**src/rtl/arb_pkg.sv**
```systemverilog
// Shared constants and state encoding for the 9:1 operand-mux arbiter.
// Build option: ARB_BURST_EN enables lock-based multi-beat grants.
package arb_pkg;

  localparam int N_REQ     = 9;
  localparam int SEL_W     = 4;
  localparam int DATA_W    = 16;
  localparam int MAX_BURST = 4;

  // Select code that parks the shared mux on its zero input.
  localparam logic [SEL_W-1:0] IDLE_SEL = 4'hF;

  typedef enum logic [1:0] {
    IDLE = 2'd0,
    SEL  = 2'd1,
    XFER = 2'd2
  } state_t;

endpackage

```
**src/rtl/rr_pick.sv**
```systemverilog
// Combinational circular priority picker: the first set request strictly
// after the pointer wins, wrapping from N_REQ-1 back to 0.
module rr_pick
  import arb_pkg::*;
(
  input  logic [N_REQ-1:0] req,
  input  logic [SEL_W-1:0] ptr,
  output logic [SEL_W-1:0] win,
  output logic [N_REQ-1:0] onehot,
  output logic             any
);

  int j;

  // Walk from farthest to nearest so the nearest set request is written last.
  always_comb begin
    win    = '0;
    onehot = '0;
    any    = 1'b0;
    j      = 0;
    for (int k = N_REQ; k >= 1; k--) begin
      j = int'(ptr) + k;
      if (j >= N_REQ) j = j - N_REQ;
      if (j < N_REQ && req[j]) begin
        win = SEL_W'(j);
        any = 1'b1;
      end
    end
    if (any) onehot[win] = 1'b1;
  end

endmodule

```
**src/rtl/mux_arbiter.sv**
```systemverilog
// Round-robin arbiter/sequencer for the shared 9:1 16-bit operand mux.
// Build option: ARB_BURST_EN adds the lock port and multi-beat grants.
//
// Handshake: out_data is offered while out_valid is high; a beat is accepted
// in any cycle where out_valid && out_ready, and ack pulses to the owner in
// that same cycle. out_valid never drops and out_data never changes before
// acceptance.
module mux_arbiter
  import arb_pkg::*;
(
  input  logic              clk,
  input  logic              rst_n,
  input  logic [N_REQ-1:0]  req,
`ifdef ARB_BURST_EN
  input  logic [N_REQ-1:0]  lock,
`endif
  input  logic [DATA_W-1:0] mux_out,
  output logic [SEL_W-1:0]  mux_sel,
  output logic [N_REQ-1:0]  grant,
  output logic [N_REQ-1:0]  ack,
  output logic [DATA_W-1:0] out_data,
  output logic              out_valid,
  input  logic              out_ready,
  output logic              busy,
  output logic [1:0]        dbg_state
);

  state_t            r_state;
  logic [SEL_W-1:0]  r_ptr;
  logic [SEL_W-1:0]  r_win;
  logic [SEL_W-1:0]  r_sel;
  logic [N_REQ-1:0]  r_grant;
  logic [DATA_W-1:0] r_data;
  logic              r_valid;
  logic              r_busy;

  logic [SEL_W-1:0]  w_win;
  logic [N_REQ-1:0]  w_onehot;
  logic              w_any;
  logic              w_hs;
  logic              w_more;

  rr_pick u_pick (
    .req    (req),
    .ptr    (r_ptr),
    .win    (w_win),
    .onehot (w_onehot),
    .any    (w_any)
  );

  // r_valid is only ever high in XFER, so it alone qualifies the handshake.
  assign w_hs = r_valid & out_ready;

`ifdef ARB_BURST_EN
  logic [2:0] r_beats;

  // r_beats counts beats already completed in this grant, excluding the current one.
  assign w_more = req[r_win] & lock[r_win] & (r_beats < 3'(MAX_BURST - 1));

  always_ff @(posedge clk or negedge rst_n) begin
    if (!rst_n) begin
      r_beats <= '0;
    end else if (r_state == IDLE) begin
      r_beats <= '0;
    end else if (w_hs) begin
      r_beats <= r_beats + 3'd1;
    end
  end
`else
  assign w_more = 1'b0;
`endif

  always_ff @(posedge clk or negedge rst_n) begin
    if (!rst_n) begin
      r_state <= IDLE;
      r_ptr   <= SEL_W'(N_REQ - 1);
      r_win   <= '0;
      r_sel   <= IDLE_SEL;
      r_grant <= '0;
      r_data  <= '0;
      r_valid <= 1'b0;
      r_busy  <= 1'b0;
    end else begin
      case (r_state)
        IDLE: begin
          if (w_any) begin
            r_state <= SEL;
            r_win   <= w_win;
            r_sel   <= w_win;
            r_grant <= w_onehot;
            r_busy  <= 1'b1;
          end
        end
        SEL: begin
          r_data  <= mux_out;
          r_valid <= 1'b1;
          r_state <= XFER;
        end
        XFER: begin
          if (w_hs) begin
            r_valid <= 1'b0;
            if (w_more) begin
              r_state <= SEL;
            end else begin
              r_state <= IDLE;
              r_ptr   <= r_win;
              r_sel   <= IDLE_SEL;
              r_grant <= '0;
              r_busy  <= 1'b0;
            end
          end
        end
        default: begin
          r_state <= IDLE;
          r_sel   <= IDLE_SEL;
          r_grant <= '0;
          r_valid <= 1'b0;
          r_busy  <= 1'b0;
        end
      endcase
    end
  end

  assign mux_sel   = r_sel;
  assign grant     = r_grant;
  assign ack       = r_grant & {N_REQ{w_hs}};
  assign out_data  = r_data;
  assign out_valid = r_valid;
  assign busy      = r_busy;
  assign dbg_state = r_state;

endmodule
```
**config.mk**
```make
export PLATFORM = ihp-sg13g2
export DESIGN_NAME = mux_arbiter
export DESIGN_NICKNAME = d
export VERILOG_FILES = /design/src/rtl/arb_pkg.sv /design/src/rtl/rr_pick.sv /design/src/rtl/mux_arbiter.sv
export SDC_FILE = /design/constraint.sdc
export NUM_CORES = 1
export LEC_CHECK = 0
export ABC_AREA = 1
export BUFFER_PORTS_ARGS = -buffer_cell sg13g2_buf_1
export CAP_MARGIN = 0
export CORE_MARGIN = 35
export CORE_UTILIZATION = 45
export DETAILED_ROUTE_END_ITERATION = 16
export GPL_TIMING_DRIVEN = 0
export HOLD_SLACK_MARGIN = 0.12
export PLACE_DENSITY_LB_ADDON = 0.15
export REMOVE_ABC_BUFFERS = 1
export SLEW_MARGIN = 20
export SYNTH_ARGS = -nofsm -noshare
export SYNTH_HDL_FRONTEND = slang
export SYNTH_HIERARCHICAL = 1
export SYNTH_SLANG_ARGS = --single-unit
```
**constraint.sdc**
```tcl
create_clock -name clk -period 2.9 [get_ports clk]
set_clock_uncertainty 0.05 [all_clocks]
set_input_delay 0.435 -clock clk [delete_from_list [all_inputs] [get_ports clk]]
set_output_delay 0.435 -clock clk [all_outputs]
set_load 0.05 [all_outputs]
```
==> flow_summary.html <==
<table>
<tr><th>Metric</th><th>Value</th></tr>
<tr><th colspan="2">Status</th></tr>
<tr><td>Status</td><td>finished clean</td></tr>
<tr><th colspan="2">Logic synthesis</th></tr>
<tr><td>Leading register cell type out of synthesis</td><td>sg13g2_dfrbpq_1</td></tr>
<tr><td>Number of distinct library cells after synthesis</td><td>31</td></tr>
<tr><td>Synthesized-area fraction occupied by ao, oa, aoi and oai cells</td><td>approximately 17%</td></tr>
<tr><td>Mean cell area of the mapped netlist</td><td>approximately 12 um^2</td></tr>
<tr><td>Portion of netlist area occupied by mux cells</td><td>about 4.9%</td></tr>
<tr><td>Synthesized instance count</td><td>491</td></tr>
<tr><td>Synth Register Bits</td><td>41</td></tr>
<tr><td>Parity-gate share of the synthesized area counting xor and xnor cells</td><td>less than 1%</td></tr>
<tr><td>Yosys warnings</td><td>4</td></tr>
<tr><td>Main combinational cell family by area after synthesis</td><td>simple AND/OR/NAND/NOR gates</td></tr>
<tr><td>Fraction of the yosys area taken by sequential cells</td><td>33.6%</td></tr>
<tr><td>Area fraction in and, or, nand and nor cells after synthesis</td><td>approximately a third</td></tr>
<tr><td>Synth Cell Area</td><td>just under 0.006 mm^2</td></tr>
<tr><th colspan="2">Place</th></tr>
<tr><td>Detailed placer's ending HPWL</td><td>12.6 mm</td></tr>
<tr><td>Port buffer count</td><td>69</td></tr>
<tr><td>Routability Congestion</td><td>roughly 0.55</td></tr>
<tr><th colspan="2">Setup path</th></tr>
<tr><td>Setup CP Type</td><td>flip-flop to flip-flop</td></tr>
<tr><td>Critical path capture point type</td><td>flip-flop</td></tr>
<tr><td>Biggest fanout along the worst timing path</td><td>8</td></tr>
<tr><td>Kind of start point of the critical path</td><td>flip-flop</td></tr>
<tr><td>Critical Path AT</td><td>~2700 ps</td></tr>
<tr><td>Critical path data required time</td><td>between 2000 and 3000 ps</td></tr>
<tr><th colspan="2">STA</th></tr>
<tr><td>Period utilisation layout</td><td>90.5%</td></tr>
<tr><td>Setup violation total in the final timing report</td><td>0</td></tr>
<tr><td>Timing-limited maximum frequency</td><td>0.381 GHz</td></tr>
<tr><td>Final max-slew violation count</td><td>0</td></tr>
<tr><td>Worst Tran Pin Value</td><td>between 200 and 300 ps</td></tr>
<tr><td>Pins over their fanout limit</td><td>0</td></tr>
<tr><td>Clock period minus final worst setup slack</td><td>2620 ps</td></tr>
<tr><td>Worst-case headroom to the max-slew limit</td><td>roughly nine tenths</td></tr>
<tr><td>Hold Fails Final Rpt</td><td>0</td></tr>
<tr><td>Final Hold Slack</td><td>239 ps</td></tr>
<tr><th colspan="2">Die</th></tr>
<tr><td>Die Wd</td><td>roughly 190 um</td></tr>
<tr><td>Number of top-level design ports</td><td>70</td></tr>
<tr><td>Effective utilization at floorplan</td><td>between 40% and 50%</td></tr>
<tr><td>Area enclosed by the die boundary</td><td>around 0.034 mm^2</td></tr>
<tr><td>Rows</td><td>29</td></tr>
<tr><td>Chip height</td><td>roughly 190 um</td></tr>
<tr><td>Core region area</td><td>about 0.013 mm^2</td></tr>
<tr><td>Tap Cells</td><td>0</td></tr>
<tr><th colspan="2">Drt</th></tr>
<tr><td>WL final</td><td>approximately 15 mm</td></tr>
<tr><td>Detailed Routing Iterations Pass 1</td><td>4</td></tr>
<tr><td>Via count</td><td>approximately 3500</td></tr>
<tr><td>Detailed-route vias per instance</td><td>around 5.9</td></tr>
<tr><td>Average routed wire per standard cell</td><td>roughly 25 um</td></tr>
<tr><td>Iteration-0 DRC count of the detailed router</td><td>174</td></tr>
<tr><td>ANT nets after route</td><td>0</td></tr>
<tr><td>Number of remaining DRC errors</td><td>0</td></tr>
<tr><th colspan="2">Clock network</th></tr>
<tr><td>Sink count of the clock tree</td><td>41</td></tr>
<tr><td>Number of CTS-inserted buffers</td><td>9</td></tr>
<tr><td>Reg clk slew, reported paths</td><td>~50 ps</td></tr>
<tr><td>Maximum level of the CTS H-tree</td><td>3</td></tr>
<tr><td>Clock network latency to the later pin of the worst-skew pair</td><td>around 220 ps</td></tr>
<tr><td>Cell at the root of the clock tree</td><td>sg13g2_buf_4</td></tr>
<tr><td>Hold buffer count at CTS</td><td>0</td></tr>
<tr><td>Maximum root-to-sink buffer count</td><td>2</td></tr>
<tr><td>CTS tree</td><td>built</td></tr>
<tr><th colspan="2">Cells and area</th></tr>
<tr><td>Most frequent standard cell in the layout excluding fill and tap cells</td><td>sg13g2_buf_1</td></tr>
<tr><td>Fraction of layout cells with a size suffix above 1</td><td>between 10% and 20%</td></tr>
<tr><td>Filler cell count in the final layout</td><td>between 700 and 800</td></tr>
<tr><td>Nets@finish</td><td>618</td></tr>
<tr><td>Number of diodes</td><td>0</td></tr>
<tr><td>Most frequent cells in the layout</td><td>sg13g2_buf_1, sg13g2_nand2_1, sg13g2_inv_1</td></tr>
<tr><td>Layout-stage area growth over the synthesis result</td><td>12.4%</td></tr>
<tr><th colspan="2">Global routing</th></tr>
<tr><td>Total gr overflow</td><td>0</td></tr>
<tr><td>Overall track demand over capacity in global routing</td><td>approximately 5.7%</td></tr>
<tr><td>Antenna violations before repair</td><td>0</td></tr>
<tr><td>Wire length of the first global-routing pass</td><td>22.5 mm</td></tr>
<tr><td>Number of global-route vias before repair</td><td>3471</td></tr>
<tr><td>Maximum number of pins on one net before global-route repair</td><td>9</td></tr>
<tr><th colspan="2">Hold path</th></tr>
<tr><td>Class of the most critical hold timing path</td><td>flip-flop to flip-flop</td></tr>
<tr><th colspan="2">Run</th></tr>
<tr><td>Max Cap Violations</td><td>0</td></tr>
</table>
[per-stage QoR]
stage	cell area [um^2]	util [%]	std cells	TNS (ps)	setup slack, ps
4_1_cts	6660	53.0	591	0	37.7
3_5_place_dp	6480	51.5	574	-246	-45.3
5_1_grt	6710	53.4	595	-53.5	-27.2
2_1_floorplan	5810	-	482	0	665
3_3_place_gp	6310	50.2	551	0	40.4
6_report	6710	53.4	595	0	277
[state kept, by name, summed over array words and instances, names as in the netlist]
| name | count |
|---|---|
| out_data | 16 |
| grant | 9 |
| mux_sel | 4 |
| r_ptr | 4 |
| r_win | 4 |
| dbg_state | 2 |
| busy | 1 |
| out_valid | 1 |
[path summary, 6_finish.rpt]
check | start | to | depth (start not counted) | slack [ps]
setup / recovery | r_ptr[0]$_DFFE_PN0P_ | grant[3]$_DFFE_PN0P_ | 24 | 280
hold / removal | busy$_DFFE_PN0P_ | busy$_DFFE_PN0P_ | 2 | 240
setup reg to reg | r_ptr[0]$_DFFE_PN0P_ | grant[3]$_DFFE_PN0P_ | 24 | 280
hold reg to reg | busy$_DFFE_PN0P_ | busy$_DFFE_PN0P_ | 2 | 240
max in group asynchronous | rst_n | busy$_DFFE_PN0P_ | 3 | 1970
min in group asynchronous | rst_n | out_data[4]$_DFFE_PN0P_ | 2 | 500
[kinds of logic (layout without fill, tap and decap cells)]
kind of cell | count (synthesis) | count (layout)
AND/OR/NAND/NOR | 240 | 240
AO/OA/AOI/OAI | 106 | 106
buffers and inverters | 86 | 190
flip-flops | 41 | 41
multiplexers | 16 | 16
XOR/XNOR | 2 | 2
[layer usage]
layer   wire [um]  up-vias  track usage, %
Metal5          0        -               0
Metal4        528        0               0
Metal3       7630      107            10.3
Metal2       6910     1580            12.7
Metal1          -     1817               -
[layout make-up]
type	count	area [um^2]	share of cell area (%)
multi-input combinational	364	3390	50.6
clock buffer	9	131	1.95
timing repair buffer	97	708	10.5
inverter	77	432	6.43
sequential	41	2010	29.9
clock inverter	7	38.1	0.568
[worst max-delay path, cell delays in order, from the launching register on]
cell             delay (ps)
sg13g2_dfrbpq_1         210
sg13g2_buf_1            190
sg13g2_nor2_2            90
sg13g2_buf_1            170
sg13g2_xnor2_1          230
sg13g2_nand2_2          140
sg13g2_nand2_1           60
sg13g2_nand3_1           80
sg13g2_nand3_1           60
sg13g2_nand3_1          200
sg13g2_nand2_2          120
sg13g2_and2_1           110
sg13g2_o21ai_1           60
sg13g2_nand2_1           70
sg13g2_nand2_2           50
sg13g2_nand2_2           40
sg13g2_nand2_2           50
sg13g2_nand2_2           40
sg13g2_nand2_2           40
sg13g2_nand2_2           30
sg13g2_nand2_2           90
sg13g2_nor2_2            90
sg13g2_nor2b_1          110
sg13g2_nand2_1           80
sg13g2_nand2_2           40
[what timing repair did]
action | 4_1_cts | 5_1_grt
setup buffers | 1 | 5
resized for setup | 1 | 7
pin swaps | 1 | 3
endpoints found under the setup margin | 8 | 18
[synth_stat cells (4+ instances only)]
cell type / count / area, um^2
sg13g2_nor2_2: 8 / 87.1
sg13g2_nor3_1: 4 / 36.3
sg13g2_nand2b_1: 4 / 36.3
sg13g2_nand3_1: 25 / 227
sg13g2_nor2_1: 40 / 290
sg13g2_nor2b_1: 19 / 172
sg13g2_a21o_1: 4 / 50.8
sg13g2_dfrbpq_1: 41 / 2010
sg13g2_nand2_1: 93 / 675
sg13g2_inv_1: 73 / 397
sg13g2_a21oi_1: 56 / 508
sg13g2_o21ai_1: 38 / 345
sg13g2_mux2_1: 16 / 290
sg13g2_a22oi_1: 4 / 43.4
sg13g2_nand2_2: 36 / 392
Power is not shown: default switching activity piles up to over one toggle a cycle in this logic, so the estimate is an artifact.
